File: src/rtl/alu8_seq_ctrl_if.sv
// Command / ALU / response signal bundle for the ALU sequencing front-end.
// slave = the controller side, master = sequencer + ALU side.
interface alu8_seq_ctrl_if;
    logic       cmd_valid;
    logic       cmd_ready;
    logic [3:0] cmd_op;
    logic [7:0] cmd_a;
    logic [7:0] cmd_b;
    logic       cmd_wflags;

    logic [7:0] alu_a;
    logic [7:0] alu_b;
    logic [3:0] alu_op;
    logic [7:0] alu_res;
    logic       alu_cf;
    logic       alu_ovf;
    logic       alu_sf;
    logic       alu_zf;

    logic       rsp_valid;
    logic       rsp_ready;
    logic [7:0] rsp_res;
    logic [3:0] rsp_flags;
    logic [3:0] flags;
    logic       busy;

    modport slave (
        input  cmd_valid, cmd_op, cmd_a, cmd_b, cmd_wflags,
        input  alu_res, alu_cf, alu_ovf, alu_sf, alu_zf,
        input  rsp_ready,
        output cmd_ready, alu_a, alu_b, alu_op,
        output rsp_valid, rsp_res, rsp_flags, flags, busy
    );

    modport master (
        output cmd_valid, cmd_op, cmd_a, cmd_b, cmd_wflags,
        output alu_res, alu_cf, alu_ovf, alu_sf, alu_zf,
        output rsp_ready,
        input  cmd_ready, alu_a, alu_b, alu_op,
        input  rsp_valid, rsp_res, rsp_flags, flags, busy
    );
endinterface

File: src/rtl/alu8_seq_ctrl.sv
// Sequential front-end for the 8-bit combinational ALU: one op in flight,
// registered operands, fixed settle delay, captured result/flags returned on
// a valid/ready response port. Owns the architectural {cf,ovf,sf,zf} register.
module alu8_seq_ctrl #(
    parameter int unsigned SETTLE_CYCLES = 1   // legal 1..15
) (
    input  logic          clk,
    input  logic          rst,
    alu8_seq_ctrl_if.slave bus
);
    typedef enum logic [1:0] {IDLE = 2'd0, SETTLE = 2'd1, RESP = 2'd2} state_t;

    localparam logic [3:0] CNT_INIT = 4'(SETTLE_CYCLES - 1);

    state_t     state;
    logic [3:0] cnt;
    logic       wflags_q;
    logic       accept;

    // A new command can land while the previous response is being consumed,
    // so RESP hands straight over to SETTLE without an IDLE bubble.
    assign bus.cmd_ready = (state == IDLE) || ((state == RESP) && bus.rsp_ready);
    assign accept        = bus.cmd_valid && bus.cmd_ready;
    assign bus.rsp_valid = (state == RESP);
    assign bus.busy      = (state != IDLE);

    // Sequencer FSM, operand/opcode registers, capture and flag register.
    always_ff @(posedge clk) begin
        if (rst) begin
            state         <= IDLE;
            cnt           <= '0;
            wflags_q      <= 1'b0;
            bus.alu_a     <= '0;
            bus.alu_b     <= '0;
            bus.alu_op    <= '0;
            bus.rsp_res   <= '0;
            bus.rsp_flags <= '0;
            bus.flags     <= '0;
        end else begin
            case (state)
                IDLE: ;
                SETTLE: begin
                    if (cnt != 4'd0) begin
                        cnt <= cnt - 4'd1;
                    end else begin
                        bus.rsp_res   <= bus.alu_res;
                        bus.rsp_flags <= {bus.alu_cf, bus.alu_ovf, bus.alu_sf, bus.alu_zf};
                        if (wflags_q)
                            bus.flags <= {bus.alu_cf, bus.alu_ovf, bus.alu_sf, bus.alu_zf};
                        state <= RESP;
                    end
                end
                RESP: begin
                    if (bus.rsp_ready)
                        state <= IDLE;
                end
                default: state <= IDLE;
            endcase
            // Accept overrides the RESP->IDLE move above for back-to-back ops.
            if (accept) begin
                bus.alu_a  <= bus.cmd_a;
                bus.alu_b  <= bus.cmd_b;
                bus.alu_op <= bus.cmd_op;
                wflags_q   <= bus.cmd_wflags;
                cnt        <= CNT_INIT;
                state      <= SETTLE;
            end
        end
    end
endmodule

File: src/flat_wrapper.sv
// flat-port wrapper written by rule: the top's interface ports become plain ports
module alu8_seq_ctrl_flat 
#(
    parameter int unsigned SETTLE_CYCLES = 1                 
)
  (clk, rst, bus_cmd_valid, bus_cmd_op, bus_cmd_a, bus_cmd_b, bus_cmd_wflags, bus_alu_res, bus_alu_cf, bus_alu_ovf, bus_alu_sf, bus_alu_zf, bus_rsp_ready, bus_cmd_ready, bus_alu_a, bus_alu_b, bus_alu_op, bus_rsp_valid, bus_rsp_res, bus_rsp_flags, bus_flags, bus_busy);
  alu8_seq_ctrl_if bus_i ();
  input  logic clk;
  input  logic rst;
  input wire logic [$bits(bus_i.cmd_valid)-1:0] bus_cmd_valid;
  input wire logic [$bits(bus_i.cmd_op)-1:0] bus_cmd_op;
  input wire logic [$bits(bus_i.cmd_a)-1:0] bus_cmd_a;
  input wire logic [$bits(bus_i.cmd_b)-1:0] bus_cmd_b;
  input wire logic [$bits(bus_i.cmd_wflags)-1:0] bus_cmd_wflags;
  input wire logic [$bits(bus_i.alu_res)-1:0] bus_alu_res;
  input wire logic [$bits(bus_i.alu_cf)-1:0] bus_alu_cf;
  input wire logic [$bits(bus_i.alu_ovf)-1:0] bus_alu_ovf;
  input wire logic [$bits(bus_i.alu_sf)-1:0] bus_alu_sf;
  input wire logic [$bits(bus_i.alu_zf)-1:0] bus_alu_zf;
  input wire logic [$bits(bus_i.rsp_ready)-1:0] bus_rsp_ready;
  output wire logic [$bits(bus_i.cmd_ready)-1:0] bus_cmd_ready;
  output wire logic [$bits(bus_i.alu_a)-1:0] bus_alu_a;
  output wire logic [$bits(bus_i.alu_b)-1:0] bus_alu_b;
  output wire logic [$bits(bus_i.alu_op)-1:0] bus_alu_op;
  output wire logic [$bits(bus_i.rsp_valid)-1:0] bus_rsp_valid;
  output wire logic [$bits(bus_i.rsp_res)-1:0] bus_rsp_res;
  output wire logic [$bits(bus_i.rsp_flags)-1:0] bus_rsp_flags;
  output wire logic [$bits(bus_i.flags)-1:0] bus_flags;
  output wire logic [$bits(bus_i.busy)-1:0] bus_busy;
  assign bus_i.cmd_valid = bus_cmd_valid;
  assign bus_i.cmd_op = bus_cmd_op;
  assign bus_i.cmd_a = bus_cmd_a;
  assign bus_i.cmd_b = bus_cmd_b;
  assign bus_i.cmd_wflags = bus_cmd_wflags;
  assign bus_i.alu_res = bus_alu_res;
  assign bus_i.alu_cf = bus_alu_cf;
  assign bus_i.alu_ovf = bus_alu_ovf;
  assign bus_i.alu_sf = bus_alu_sf;
  assign bus_i.alu_zf = bus_alu_zf;
  assign bus_i.rsp_ready = bus_rsp_ready;
  assign bus_cmd_ready = bus_i.cmd_ready;
  assign bus_alu_a = bus_i.alu_a;
  assign bus_alu_b = bus_i.alu_b;
  assign bus_alu_op = bus_i.alu_op;
  assign bus_rsp_valid = bus_i.rsp_valid;
  assign bus_rsp_res = bus_i.rsp_res;
  assign bus_rsp_flags = bus_i.rsp_flags;
  assign bus_flags = bus_i.flags;
  assign bus_busy = bus_i.busy;
  alu8_seq_ctrl #(.SETTLE_CYCLES(SETTLE_CYCLES)) u_core (.clk(clk), .rst(rst), .bus(bus_i));
endmodule
File: config.mk
export PLATFORM = asap7
export DESIGN_NAME = alu8_seq_ctrl_flat
export DESIGN_NICKNAME = d
export VERILOG_FILES = /design/src/rtl/alu8_seq_ctrl_if.sv /design/src/rtl/alu8_seq_ctrl.sv /design/src/flat_wrapper.sv
export SDC_FILE = /design/constraint.sdc
export NUM_CORES = 1
export LEC_CHECK = 0
export ABC_AREA = 0
export ABC_CLOCK_PERIOD_IN_PS = 190
export BUFFER_PORTS_ARGS = -buffer_cell BUFx3_ASAP7_75t_R
export CAP_MARGIN = 10
export CORE_ASPECT_RATIO = 0.5
export CORE_MARGIN = 1
export CORE_UTILIZATION = 37
export CORNER = BC
export DETAILED_ROUTE_END_ITERATION = 10
export GPL_TIMING_DRIVEN = 0
export PLACE_DENSITY = 0.63
export SYNTH_ARGS = -nofsm -noshare
export SYNTH_HDL_FRONTEND = slang
export SYNTH_SLANG_ARGS = --single-unit
export TNS_END_PERCENT = 50
File: constraint.sdc
# times in ps, capacitances in fF
create_clock -name clk -period 190 [get_ports clk]
set_input_delay 19 -clock clk [delete_from_list [all_inputs] [get_ports clk]]
set_output_delay 19 -clock clk [all_outputs]
set_load 5 [all_outputs]
File: asap7_excerpts/config.mk
# From asap7/config.mk (excerpt)
# The design's config.mk overrides what is set with ?=.
export DONT_USE_CELLS          = *x1p*_ASAP7* *xp*_ASAP7*
export DONT_USE_CELLS          += SDF* ICG*
export IO_PLACER_H             ?= M4
export IO_PLACER_V             ?= M5
export MIN_ROUTING_LAYER       ?= M2
export MIN_CLK_ROUTING_LAYER   ?= M4
export MAX_ROUTING_LAYER       ?= M7
File: asap7_excerpts/tech.lef
# From asap7/lef/asap7_tech_1x_201209.lef (excerpt)
LAYER M1
  TYPE ROUTING ;
  DIRECTION VERTICAL ;
  PITCH 0.036 ;
  WIDTH 0.018 ;
END M1
LAYER M2
  TYPE ROUTING ;
  DIRECTION HORIZONTAL ;
  WIDTH 0.018 ;
  PITCH 0.045 0.036 ;
END M2
LAYER M3
  TYPE ROUTING ;
  DIRECTION VERTICAL ;
  PITCH 0.036 ;
  WIDTH 0.018 ;
END M3
LAYER M4
  TYPE ROUTING ;
  DIRECTION HORIZONTAL ;
  PITCH 0.048 ;
  WIDTH 0.024 ;
END M4
LAYER M5
  TYPE ROUTING ;
  DIRECTION VERTICAL ;
  PITCH 0.048 ;
  WIDTH 0.024 ;
END M5
LAYER M6
  TYPE ROUTING ;
  DIRECTION HORIZONTAL ;
  PITCH 0.064 ;
  WIDTH 0.032 ;
END M6
LAYER M7
  TYPE ROUTING ;
  DIRECTION VERTICAL ;
  PITCH 0.064 ;
  WIDTH 0.032 ;
  TYPE ROUTING ;
  DIRECTION VERTICAL ;
END M7
# From asap7/lef/asap7sc7p5t_28_R_1x_220121a.lef (excerpt)
SITE asap7sc7p5t
  CLASS CORE ;
  SIZE 0.054 BY 0.270 ;
END asap7sc7p5t
File: asap7_excerpts/setRC.tcl
# From asap7/setRC.tcl (excerpt)
# Resistance in kohm and capacitance in fF, per um of wire. Final timing uses extracted values instead.
set_layer_rc -layer M2 -resistance 4.62311E-02 -capacitance 1.84542E-01
set_layer_rc -layer M3 -resistance 3.63251E-02 -capacitance 1.53955E-01
set_layer_rc -layer M4 -resistance 2.03083E-02 -capacitance 1.89434E-01
set_layer_rc -layer M5 -resistance 1.93005E-02 -capacitance 1.71593E-01
set_layer_rc -layer M6 -resistance 1.18619E-02 -capacitance 1.76146E-01
set_layer_rc -layer M7 -resistance 1.25311E-02 -capacitance 1.47030E-01
set_wire_rc -signal -resistance 3.23151E-02 -capacitance 1.73323E-01
set_wire_rc -clock -resistance 5.13971E-02 -capacitance 1.44549E-01
File: asap7_excerpts/cells.lib
/* Excerpt of the cell library that the flow read, with its values unchanged. Cells: for some kinds
   of gate, the type with the most total area after synthesis (run 1). Some cells of the worst setup
   path after synthesis (run 1) are included. Delay tables are given for some arcs of that path, cut
   to the rows and columns near its slews and loads. The other tables are samples, cut to their
   first index points. All files have the units and conditions of the first. Everything else is left
   out. */
/* asap7/lib/NLDM/asap7sc7p5t_AO_RVT_FF_nldm_211120.lib.gz */
library (asap7sc7p5t_AO_RVT_FF_nldm_211120) {
  delay_model : table_lookup;
  capacitive_load_unit (1,ff);
  leakage_power_unit : "1pW";
  time_unit : "1ps";
  voltage_unit : "1V";
  nom_temperature : 0;
  nom_voltage : 0.77;
  operating_conditions (PVT_0P77V_0C) {
    process : 1;
    temperature : 0;
    voltage : 0.77;
  }
  cell (AO21x1_ASAP7_75t_R) {
    area : 0.08748;
    leakage_power () {
      value : 82.0151;
    }
    pin (Y) {
      direction : output;
      function : "(A1 * A2) + (B)";
    }
    pin (A1) {
      direction : input;
      capacitance : 0.620008;
    }
    pin (A2) {
      direction : input;
      capacitance : 0.634173;
    }
    pin (B) {
      direction : input;
      capacitance : 0.634463;
    }
  }
}
/* asap7/lib/NLDM/asap7sc7p5t_INVBUF_RVT_FF_nldm_220122.lib.gz */
library (asap7sc7p5t_INVBUF_RVT_FF_nldm_211120) {
  lu_table_template (delay_template_7x7_x1) {
    variable_1 : input_net_transition;
    variable_2 : total_output_net_capacitance;
  }
  cell (BUFx12f_ASAP7_75t_R) {
    area : 0.26244;
    pin (Y) {
      direction : output;
      function : "A";
      timing () {
        related_pin : "A";
        timing_sense : positive_unate;
        timing_type : combinational;
        cell_fall (delay_template_7x7_x1) {
          index_1 ("20, 40, 80");
          index_2 ("5.76, 11.52");
          values ( \
            "16.8647, 18.6264", \
            "21.2243, 23.0763", \
            "27.3667, 29.3252" \
          );
        }
      }
    }
    pin (A) {
      direction : input;
      capacitance : 2.60175;
    }
  }
  cell (INVx1_ASAP7_75t_R) {
    area : 0.04374;
    leakage_power () {
      value : 32.6162;
    }
    pin (Y) {
      direction : output;
      function : "!A";
    }
    pin (A) {
      direction : input;
      capacitance : 0.683716;
    }
  }
}
/* asap7/lib/NLDM/asap7sc7p5t_OA_RVT_FF_nldm_211120.lib.gz */
library (asap7sc7p5t_OA_RVT_FF_nldm_211120) {
  power_lut_template (power_template_7x7_x1) {
    variable_1 : input_transition_time;
    variable_2 : total_output_net_capacitance;
  }
  cell (OA211x2_ASAP7_75t_R) {
    area : 0.11664;
    leakage_power () {
      value : 109.87;
    }
    pin (Y) {
      direction : output;
      function : "(A1 * B * C) + (A2 * B * C)";
      internal_power () {
        related_pin : "C";
        when : "(!A1 * A2 * B)";
        rise_power (power_template_7x7_x1) {
          index_1 ("5, 10");
          index_2 ("1.44, 2.88, 5.76");
          values ( \
            "0.241871, 0.248194, 0.257926", \
            "0.239628, 0.245737, 0.255553" \
          );
        }
      }
    }
    pin (A1) {
      direction : input;
      capacitance : 0.541166;
    }
    pin (A2) {
      direction : input;
      capacitance : 0.570419;
    }
    pin (B) {
      direction : input;
      capacitance : 0.437017;
    }
    pin (C) {
      direction : input;
      capacitance : 0.447261;
    }
  }
}
/* asap7/lib/NLDM/asap7sc7p5t_SIMPLE_RVT_FF_nldm_211120.lib.gz */
library (asap7sc7p5t_SIMPLE_RVT_FF_nldm_250407) {
  lu_table_template (delay_template_7x7) {
    variable_1 : input_net_transition;
    variable_2 : total_output_net_capacitance;
  }
  cell (AND4x2_ASAP7_75t_R) {
    area : 0.11664;
    pin (Y) {
      direction : output;
      function : "(A * B * C * D)";
      timing () {
        related_pin : "B";
        timing_sense : positive_unate;
        timing_type : combinational;
        cell_rise (delay_template_7x7) {
          index_1 ("20, 40, 80");
          index_2 ("2.88, 5.76, 11.52");
          values ( \
            "31.3066, 36.6259, 45.605", \
            "35.1173, 40.4947, 49.5146", \
            "40.7826, 46.2263, 55.3756" \
          );
        }
      }
    }
    pin (A) {
      direction : input;
      capacitance : 0.656848;
    }
    pin (B) {
      direction : input;
      capacitance : 0.613642;
    }
    pin (C) {
      direction : input;
      capacitance : 0.611367;
    }
    pin (D) {
      direction : input;
      capacitance : 0.629098;
    }
  }
  cell (NAND2x1_ASAP7_75t_R) {
    area : 0.08748;
    cell_leakage_power : 73.0228;
    leakage_power () {
      value : 73.0228;
    }
    pin (Y) {
      direction : output;
      function : "(!A) + (!B)";
      timing () {
        related_pin : "B";
        timing_sense : negative_unate;
        timing_type : combinational;
        cell_rise (delay_template_7x7) {
          index_1 ("5, 10");
          index_2 ("0.72, 1.44");
          values ( \
            "6.22961, 8.31209", \
            "7.80387, 9.91639" \
          );
        }
      }
    }
    pin (A) {
      direction : input;
      capacitance : 1.07898;
    }
    pin (B) {
      direction : input;
      capacitance : 1.08055;
    }
  }
}
/* asap7/lib/NLDM/asap7sc7p5t_SEQ_RVT_FF_nldm_220123.lib */
library (asap7sc7p5t_SEQ_RVT_FF_nldm_220123) {
  lu_table_template (delay_template_7x7) {
    variable_1 : input_net_transition;
    variable_2 : total_output_net_capacitance;
  }
  power_lut_template (passive_power_template_7x1) {
    variable_1 : input_transition_time;
  }
  cell (DFFHQNx1_ASAP7_75t_R) {
    area : 0.2916;
    leakage_power () {
      value : 150.698;
    }
    pin (QN) {
      direction : output;
      function : "IQN";
      timing () {
        related_pin : "CLK";
        timing_sense : non_unate;
        timing_type : rising_edge;
        cell_rise (delay_template_7x7) {
          index_1 ("5, 10");
          index_2 ("2.88, 5.76, 11.52");
          values ( \
            "42.5329, 51.6495, 67.6078", \
            "44.0722, 53.2093, 69.1807" \
          );
        }
      }
    }
    pin (CLK) {
      direction : input;
      capacitance : 0.52201;
      internal_power () {
        when : "(!D * !QN)";
        fall_power (passive_power_template_7x1) {
          index_1 ("5, 10, 20");
          values ( \
            "0.729938, 0.724046, 0.718802" \
          );
        }
      }
    }
    pin (D) {
      direction : input;
      capacitance : 0.62135;
    }
    ff (IQN,IQNN) {
      clocked_on : "CLK";
      next_state : "!D";
    }
  }
}
**Cells and area after synthesis (run 1), for the excerpt's cell types**

Cells by type:

| cell type | count | total area (sq um) |
|---|---|---|
| DFFHQNx1 | 43 | 12.539 |
| OA211x2 | 37 | 4.316 |
| AO21x1 | 23 | 2.012 |
| INVx1 | 42 | 1.837 |
| NAND2x1 | 15 | 1.312 |
| AND4x2 | 3 | 0.350 |
| BUFx12f | 1 | 0.262 |
| other types (16) | 34 | 3.645 |
| total | 198 | 26.273 |

**Slew, load and delay along the worst setup path after synthesis (run 1)**

No wires, ideal clock.

- Kind: flip-flop to flip-flop
- Launch clock arrival: 0.0 ps

Arcs:

| cell type | arc | edge in and out | slew at the input (ps) | fanout | load (fF) | arc delay (ps) |
|---|---|---|---|---|---|---|
| DFFHQNx1 | CLK to QN | rise to rise | 0.0 | 5 | 3.23 | 42.1 |
| AND4x2 | B to Y | rise to rise | 27.9 | 5 | 5.16 | 37.0 |
| NAND3x2 | C to Y | rise to fall | 23.5 | 8 | 10.44 | 18.8 |
| BUFx12f | A to Y | fall to fall | 30.0 | 10 | 9.28 | 20.1 |
| NAND2x1 | B to Y | fall to rise | 9.0 | 1 | 0.44 | 6.7 |
| OA211x2 | B to Y | rise to rise | 11.0 | 1 | 0.62 | 19.6 |

- Data arrival time: 144.3 ps
- Required time: 174.8 ps
- Slack: 30.5 ps

==> key figures, run 1 <==
Floorplan
  – Die ar.: ~110 sq um
  – Die Width: 13.9 microns
  – Core area: 67.4 sq um
  – Rows: 21
  – Io pins: 76
  – Die height: 7.96 microns
  – Starting Density: between 30 and 40%

Yosys
  – Area share of the largest cell type after synthesis: 47.7%
  – Synthesis-stage register bit count: 43
  – Netlist Area Pre-Place: between 20 and 30 sq um
  – Post-synth top area cell: DFFHQNx1
  – Top-count cell post-synth: DFFHQNx1
  – Syn Inst Count: 198
  – Synthesized net count: ~240
  – Top FF cell, synth: DFFHQNx1
  – Top cells by count, synth: 43 x DFFHQNx1, 42 x INVx1, 37 x OA211x2
  – Post-synth cell types: 23
  – Post-synthesis sequential area ratio: a little under half
  – YS warnings: 1
  – Area contributors post-synth: DFFHQNx1 48%, OA211x2 16%, AO21x1 7.7%
  – Async SR Flop Fraction: 0%
  – Synthesized area per cell: 0.133 sq um

Critical path
  – CP peak stage delay: 39 ps
  – Crit path max-delay cell type: DFFHQNx1
  – CP Max Fanout: 10
  – Critical path buffers and inverters: 3
  – CP startpoint kind: register
  – WP data arrival: between 150 and 200 ps
  – Critical Path End Type: primary output
  – Critical-path cell list: BUFx6f -> OA21x2 -> BUFx4f -> BUFx3
  – Top delay family on crit path: buffers and inverters
  – CP Data Required Time: roughly 170 ps
  – WS Path Type: register to primary output

Timing
  – Tcrit/Tclk final: 96.8%
  – Crit path time final: about 180 ps
  – Max Clk Rate: 5.44 GHz
  – Slew Limit Fails: 0
  – Final WS setup: 6.02 ps
  – Worst slew margin: between 80% and 90%
  – Endpoints failing setup: 0
  – TNS Setup: 0 ps
  – Final Skew: approximately 1.7 ps
  – RSZ-0062 raised after global routing: false
  – Tightest Pin Transition: about 46 ps
  – Hold Fails Final Rpt: 0

Pwr
  – Power Dens Cells: about 22,000 nW/um^2
  – VDD IR max: ~6.6 mV
  – Leak: 0.0241 uW

Routing
  – DR WL/cell: ~1.6 microns
  – Via density: slightly below 6
  – 1st-pass router iterations: 4
  – Routed via count: approximately 2,100
  – Final wirelength: 566 microns
  – DRC: 0
  – Initial DRC Count: 40
  – Detail Route Antenna Nets: 0

Place
  – Gpl congestion: ~0.53
  – Port bufs: 75
  – Pre-CTS setup slack: around 22 ps
  – Post-DP HPWL: between 400 and 500 microns

Layout
  – Fraction of layout cells with a size suffix above 1: about 60%
  – Fin nets: around 350
  – Fillers: approximately 370
  – P&R area growth vs syn: 43.1%
  – # diodes: 0

Global route
  – All-Layer GR Usage: under 10%
  – Largest net degree at the start of global routing: 13
  – Grt total ovfl: 0
  – First-pass GRT wire length: between 900 and 1000 microns
  – Number of global-route vias before repair: about 2,200

Worst hold path
  – Hold/Removal Path Class: primary input to register

Clock network
  – CTS Sinks: between 40 and 50
  – Clock H-tree levels: 2
  – TritonCTS buffer count: 5
  – Root Driver: BUFx4
  – Worst-Skew Late Latency: between 40 and 50 ps
  – CTS tree: built
  – Clk slew on worst S/H paths: ~17 ps
  – Clk buf depth: 2

Status
  – Outcome: finished, final reports clean

Job
  – Max Cap Violations: 0
-- placed cells by master, fill, tap and decap left out --
cell type and n:
OR2x6 1, OA21x2 2, OA211x2 37, NAND2x1 15, AND2x2 2, BUFx4f 3, AOI21x1 3, NAND3x2 1
AOI211x1 2, BUFx4 5, OR3x1 3, AND4x2 3, INVx1 42, AO21x1 23, NOR2x1 1, BUFx2 44
INVx4 1, OR2x2 4, BUFx6f 2, DFFHQNx1 42, OR3x4 1, DFFHQNx2 1, AND3x1 1, BUFx12f 1
BUFx3 78
-- sequential cells by signal, summed over array words and instances (netlist names) --
register and cells:
u_core.bus.alu_a 8, u_core.bus.alu_b 8, u_core.bus.rsp_res 8, u_core.bus.rsp_flags 4
u_core.bus.alu_op 4, u_core.cnt 4, u_core.state 2, u_core.bus.flags 4
u_core.wflags_q 1
-- worst reg2reg max path: cells and delay by family (launching register included) --
kind                   cells  stage delay [ps]
flip-flops                 1               39
buffers and inverters      3               60
AO/OA/AOI/OAI              2               51
AND/OR/NAND/NOR            1               13
-- through the flow --
step,std cells,total power [uW],utilization [%],instance area (sq um),hold slack [ps]
6_report,360,809,55.8,37.6,5.31
5_1_grt,360,834,55.8,37.6,3.64
4_1_cts,359,816,55.7,37.5,3.83
3_5_place_dp,315,600,50.6,34.1,27.2
3_3_place_gp,315,599,50.6,34.1,26.7
2_1_floorplan,198,530,-,26.3,13.7
-- final cells by class --
| cell class | count | area, sq um | share of cell area, % |
|---|---|---|---|
| sequential | 43 | 12.6 | 33.4 |
| clock buffer | 8 | 0.816 | 2.17 |
| inverter | 43 | 1.92 | 5.12 |
| buffer | 13 | 1.36 | 3.61 |
| multi-input combinational | 99 | 10.5 | 27.8 |
| timing repair buffer | 112 | 9.27 | 24.7 |
| tap | 42 | 1.22 | 3.26 |
-- logic make-up (layout without fill, tap and decap cells) --
logic type             count (synthesis)  in the layout  share of synthesized area (%)
AND/OR/NAND/NOR                       32             32                           12.3
flip-flops                            43             43                           47.7
AO/OA/AOI/OAI                         67             67                           27.5
buffers and inverters                 56            176                           12.5
-- metal layers --
layer	share of wire, %	vias to the layer above	wire, microns	global-route usage [%]
M7	0	-	0	0
M6	0	0	0	0
M5	9.9	0	56	4.34
M4	7.4	53	42	2.78
M3	42	102	238	12.2
M2	40	1081	228	13.7
M1	-	892	-	-
-- path summary, 6_finish.rpt --
kind | from | end | slack, ps | cells after the start
worst max-delay path | u_core.state[1] | bus_cmd_ready | 6 | 4
worst min-delay path | bus_rsp_ready | u_core.state[1] | 5 | 4
worst max register to register | u_core.state[1] | u_core.bus.alu_a[1] | 22 | 6
worst min register to register | u_core.cnt[3] | u_core.cnt[3] | 36 | 1
-- power by group --
group | internal (uW) | leakage, uW | switching, uW
clock | 95.2 | 0.000598 | 109
combinational | 117 | 0.0165 | 106
sequential | 371 | 0.00701 | 10.9
-- repair_timing --
item,CTS,global route
setup buffers,0,1
hold buffers,36,0
gates resized for setup,0,1
endpoints found under the setup margin,0,1
endpoints found under the hold margin,39,0
Note: power is estimated with default switching activity, not from simulation.
==> inputs of run 2 (changes only) <==
CORE_ASPECT_RATIO = unset   (was 0.5)
HOLD_SLACK_MARGIN = 2.0   (was unset)
==> key figures, run 2 (synthesis results as in run 1) <==
Routing
  – Initial DRC Count: 60 (+50%)
  – M2 wire length: 240 microns (+5.3%)
  – DR WL/cell: 1.46 microns (-7.0%)
  – Final wirelength: 550 microns (-2.8%)
  – 1st-pass router iterations: 3 (-1)
  – Routed via count: 2,101 (-1.3%)
  – DRC: 0 (unchanged)
  – Via density: 5.59 (-5.5%)
  – Detail Route Antenna Nets: 0 (unchanged)
  – WL M4: 53 microns (+26%)
  – M3 Wirelength: 222 microns (-6.7%)

Layout
  – Fraction of layout cells with a size suffix above 1: 58.2% (-0.26 points)
  – Most frequent cells in the layout: 77 x BUFx3, 49 x BUFx2, 42 x INVx1, 42 x DFFHQNx1, 37 x OA211x2
  – Core Util, Final: 55.7% (-0.17 points)
  – P&R area growth vs syn: 43.6%
  – Regs by FF count: u_core.bus.alu_a (8), u_core.bus.alu_b (8), u_core.bus.rsp_res (8)
  – Commonest non-fill, non-tap cell in the layout: BUFx3
  – # diodes: 0 (unchanged)
  – Fin nets: 353 (-0.28%)

Floorplan
  – Rows: 30 (+43%)
  – Io pins: 76 (unchanged)
  – Core area: 67.8 sq um (+0.65%)
  – Die ar.: 109 sq um (-1.9%)
  – Starting Density: 38.8% (-0.25 points)
  – Die height: 10.4 microns (+31%)
  – Die Width: 10.4 microns (-25%)

Critical path
  – CP Data Required Time: 171 ps (about the same)
  – CP Max Fanout: 10 (unchanged)
  – Critical Path End Type: primary output
  – WP data arrival: 163 ps (-2 ps)
  – CP startpoint kind: register
  – WS Path Type: register to primary output

Place
  – Port bufs: 75 (unchanged)
  – Gpl congestion: 0.518 (-2.5%)
  – Post-DP HPWL: 398 microns (-4.3%)

Timing
  – RSZ-0062 raised after global routing: false
  – Hold Fails Final Rpt: 0 (unchanged)
  – Max Clk Rate: 5.50 GHz (+1.3%)
  – Tcrit/Tclk final: 95.6% (-1.2 points)
  – Worst slew margin: 85.5% (about the same)
  – TNS Setup: 0 ps (unchanged)
  – Final Skew: 2.24 ps (+0.572 ps)
  – Endpoints failing setup: 0 (unchanged)
  – WHS: 7.24 ps (+1.92 ps)
  – Crit path time final: 182 ps (-2.30 ps)
  – Tightest Pin Transition: 46.3 ps (+0.0311 ps)
  – Slew Limit Fails: 0 (unchanged)

Global route
  – Largest net degree at the start of global routing: 13 (unchanged)
  – First-pass GRT wire length: 917 microns (-2.4%)
  – All-Layer GR Usage: 6.42% (-0.24 points)
  – Number of global-route vias before repair: 2,082 (-4.5%)
  – Grt total ovfl: 0 (unchanged)

Clock network
  – Root Driver: BUFx2
  – CTS tree: built
  – Clk buf depth: 2 (unchanged)
  – CTS Sinks: 43 (unchanged)
  – Worst-Skew Late Latency: 39 ps (-3 ps)
  – Clock H-tree levels: 2 (unchanged)
  – Clk slew on worst S/H paths: 26 ps (+9 ps)
  – TritonCTS buffer count: 5 (unchanged)

Pwr
  – VDD IR max: 3.93 mV (-41%)
  – Leak: 0.0237 uW (-1.6%)
  – Power Dens Cells: 20,000 nW/um^2 (-6.9%)

Job
  – Max Cap Violations: 0 (unchanged)

Status
  – Outcome: finished, final reports clean

Worst hold path
  – Hold/Removal Path Class: primary input to register
## run 2: power by group
| part | switching, uW | internal (uW) |
|---|---|---|
| combinational | 106 | 116 |
| sequential | 11.0 | 370 |
| clock | 108 | 45.5 |
## run 2: per-layer routing
metal	global-route usage, %	vias up	share of wire [%]
M1	-	889	-
M2	15.0	1065	44
M3	10.7	112	40
M4	3.40	35	9.6
M5	2.73	0	5.8
M6	0	0	0
M7	0	-	0
## run 2: worst paths after layout
| check | from | to | slack [ps] | cells past startpoint |
|---|---|---|---|---|
| worst min-delay path | rst | u_core.state[0] | 7 | 4 |
| worst max register to register | u_core.cnt[0] | u_core.bus.rsp_flags[2] | 22 | 5 |
| worst min register to register | u_core.cnt[3] | u_core.cnt[3] | 38 | 1 |
| worst max-delay path | u_core.state[1] | bus_cmd_ready | 8 | 4 |
## run 2: cell type report
class | count | area, sq um
fillers | 367 | 30.1
multi-input cells | 99 | 10.5
inverters | 43 | 1.92
well taps | 60 | 1.75
repair buffers | 111 | 9.19
clock buffers | 6 | 0.437
plain buffers | 13 | 1.36
flip-flops and latches | 43 | 12.6
clock inverters | 1 | 0.0729
## run 2: worst max-delay path, cell delays in order (launching register included)
cell and delay, ps:
DFFHQNx1 42, BUFx6f 17, OA21x2 24, BUFx4f 20, BUFx3 19
## run 2: repair_timing
action | CTS | global route
hold endpoints to repair | 39 | 0
hold buffers | 36 | 0
endpoints found under the setup margin | 0 | 1
gates resized for setup | 0 | 1
setup buffers | 0 | 0
## run 2: stage by stage
step | std cells | power [uW] | instance area (sq um) | setup WS (ps)
floorplan | 198 | 530 | 26.3 | 30.5
global placement | 333 | 599 | 34.6 | 21.7
detailed placement | 333 | 599 | 34.6 | 21.4
CTS | 376 | 761 | 37.7 | 3.27
global route | 376 | 780 | 37.7 | 1.50
finish | 376 | 756 | 37.7 | 8.32
==> inputs of run 3 (changes only) <==
RECOVER_POWER = 25   (was unset)
TNS_END_PERCENT = 100   (was 50)
==> key figures, run 3 (synthesis results as in run 1) <==
Critical path
  – Critical path startpoint: u_core.state[1]
  – CP startpoint kind: register
  – WS Path Type: register to primary output
  – CP Data Required Time: 171 ps (about the same)
  – WP data arrival: 163 ps (about the same)
  – CP Max Fanout: 10 (unchanged)
  – FF-to-FF Start: u_core.cnt[0]
  – Critical Path End Type: primary output

Global route
  – Grt total ovfl: 0 (unchanged)
  – M4 usage: 3.40% (unchanged)
  – M2 usage: 15.0% (unchanged)
  – Layer with the highest usage: M2
  – Number of global-route vias before repair: 2,082 (unchanged)
  – Largest net degree at the start of global routing: 13 (unchanged)
  – M3 Use GR: 10.7% (unchanged)
  – All-Layer GR Usage: 6.42% (unchanged)
  – First-pass GRT wire length: 917 microns (unchanged)

Clock network
  – CTS Sinks: 43 (unchanged)
  – Worst-Skew Late Latency: 39 ps (about the same)
  – CTS tree: built
  – Clk buf depth: 2 (unchanged)
  – Clock H-tree levels: 2 (unchanged)
  – Post-CTS Setup Inserts: 0 (unchanged)
  – TritonCTS buffer count: 5 (unchanged)
  – Root Driver: BUFx2
  – Clk slew on worst S/H paths: 26 ps (about the same)

Timing
  – Worst slew margin: 85.5% (unchanged)
  – WHS: 7.24 ps (unchanged)
  – Tightest Pin Transition: 46.3 ps (unchanged)
  – Hold Fails Final Rpt: 0 (unchanged)
  – Final Skew: 2.24 ps (-0.000600 ps)
  – Crit path time final: 182 ps (+0.000660 ps)
  – RSZ-0062 raised after global routing: false
  – Max Clk Rate: 5.50 GHz (about the same)
  – Tcrit/Tclk final: 95.6% (about the same)
  – TNS Setup: 0 ps (unchanged)
  – Endpoints failing setup: 0 (unchanged)
  – Slew Limit Fails: 0 (unchanged)

Routing
  – 1st-pass router iterations: 3 (unchanged)
  – DR WL/cell: 1.46 microns (unchanged)
  – DRC: 0 (unchanged)
  – Routed via count: 2,103 (+0.095%)
  – Via density: 5.59 (about the same)
  – Detail Route Antenna Nets: 0 (unchanged)
  – Final wirelength: 550 microns (unchanged)
  – Initial DRC Count: 59 (-1.7%)

Floorplan
  – Die height: 10.4 microns (unchanged)
  – Core area: 67.8 sq um (unchanged)
  – Die Width: 10.4 microns (unchanged)
  – Starting Density: 38.8% (unchanged)
  – Die ar.: 109 sq um (unchanged)
  – Io pins: 76 (unchanged)
  – Rows: 30 (unchanged)

Pwr
  – VDD IR max: 3.92 mV (-0.33%)
  – Power Dens Cells: 20,100 nW/um^2 (about the same)
  – Leak: 0.0232 uW (-2.2%)

Layout
  – Commonest non-fill, non-tap cell in the layout: BUFx2
  – Most frequent cells in the layout: 69 x BUFx2, 57 x BUFx3, 42 x INVx1, 42 x DFFHQNx1, 37 x OA211x2
  – Fillers: 382 (+4.1%)
  – Fraction of layout cells with a size suffix above 1: 58.2% (unchanged)
  – P&R area growth vs syn: 42.5%
  – Fin nets: 353 (unchanged)
  – # diodes: 0 (unchanged)
  – Regs by FF count: u_core.bus.alu_a (8), u_core.bus.alu_b (8), u_core.bus.rsp_res (8)

Worst hold path
  – Hold/Removal Path Class: primary input to register
  – Hold Path Origin: rst

Job
  – Max Cap Violations: 0 (unchanged)

Place
  – Post-DP HPWL: 398 microns (unchanged)
  – Gpl congestion: 0.518 (unchanged)
  – Port bufs: 75 (unchanged)

Status
  – Outcome: finished, final reports clean
run 3: cell count changes in the layout (fill, tap and decap cells not counted):
cell / previous run / this run
BUFx2: 49 / 69
BUFx3: 77 / 57
run 3: repair_timing:
item | 4_1_cts | 5_1_grt
hold buffers | 36 | 0
gates resized for setup | 0 | 1
setup endpoints to repair | 0 | 1
hold endpoints to repair | 39 | 0
run 3: report_power, final:
part           leakage [uW]  switching (uW)  internal [uW]
Combinational        0.0159             105            111
Sequential          0.00701            11.0            370
Clock              0.000310             108           45.5
Total                0.0232             224            527
run 3: final cells by class:
type | instances | area, sq um | share of cell area [%]
Clock buffer | 6 | 0.437 | 1.17
Buffer | 13 | 1.36 | 3.62
Tap cell | 60 | 1.75 | 4.67
Timing Repair Buffer | 111 | 8.89 | 23.8
Multi-Input combinational cell | 99 | 10.5 | 27.9
Sequential cell | 43 | 12.6 | 33.5
Clock inverter | 1 | 0.0729 | 0.195
Inverter | 43 | 1.92 | 5.14
run 3: through the flow:
step / power (uW) / setup slack, ps / util [%] / instance area, sq um / std cells
after CTS: 761 / 3.27 / 55.6 / 37.7 / 376
after global placement: 599 / 21.7 / 51.0 / 34.6 / 333
final: 751 / 8.32 / 55.2 / 37.4 / 376
after floorplan: 530 / 30.5 / - / 26.3 / 198
after detailed placement: 599 / 21.4 / 51.0 / 34.6 / 333
after global routing: 775 / 1.50 / 55.2 / 37.4 / 376
run 3: final timing paths:
| check | endpoint | slack, ps | depth (start not counted) |
|---|---|---|---|
| max | bus_cmd_ready | 8 | 4 |
| min | u_core.state[0] | 7 | 4 |
| max reg2reg | u_core.bus.rsp_flags[2] | 22 | 5 |
| min reg2reg | u_core.cnt[3] | 38 | 1 |
run 3: metal layers:
layer / wire [microns] / vias to the layer above
M7: 0 / -
M6: 0 / 0
M5: 32 / 0
M4: 48 / 35
M3: 222 / 112
M2: 247 / 1067
M1: - / 889
run 3: critical path: stages, from the launching register on:
cell	delay, ps
DFFHQNx1	42
BUFx6f	17
OA21x2	24
BUFx4f	20
BUFx3	19
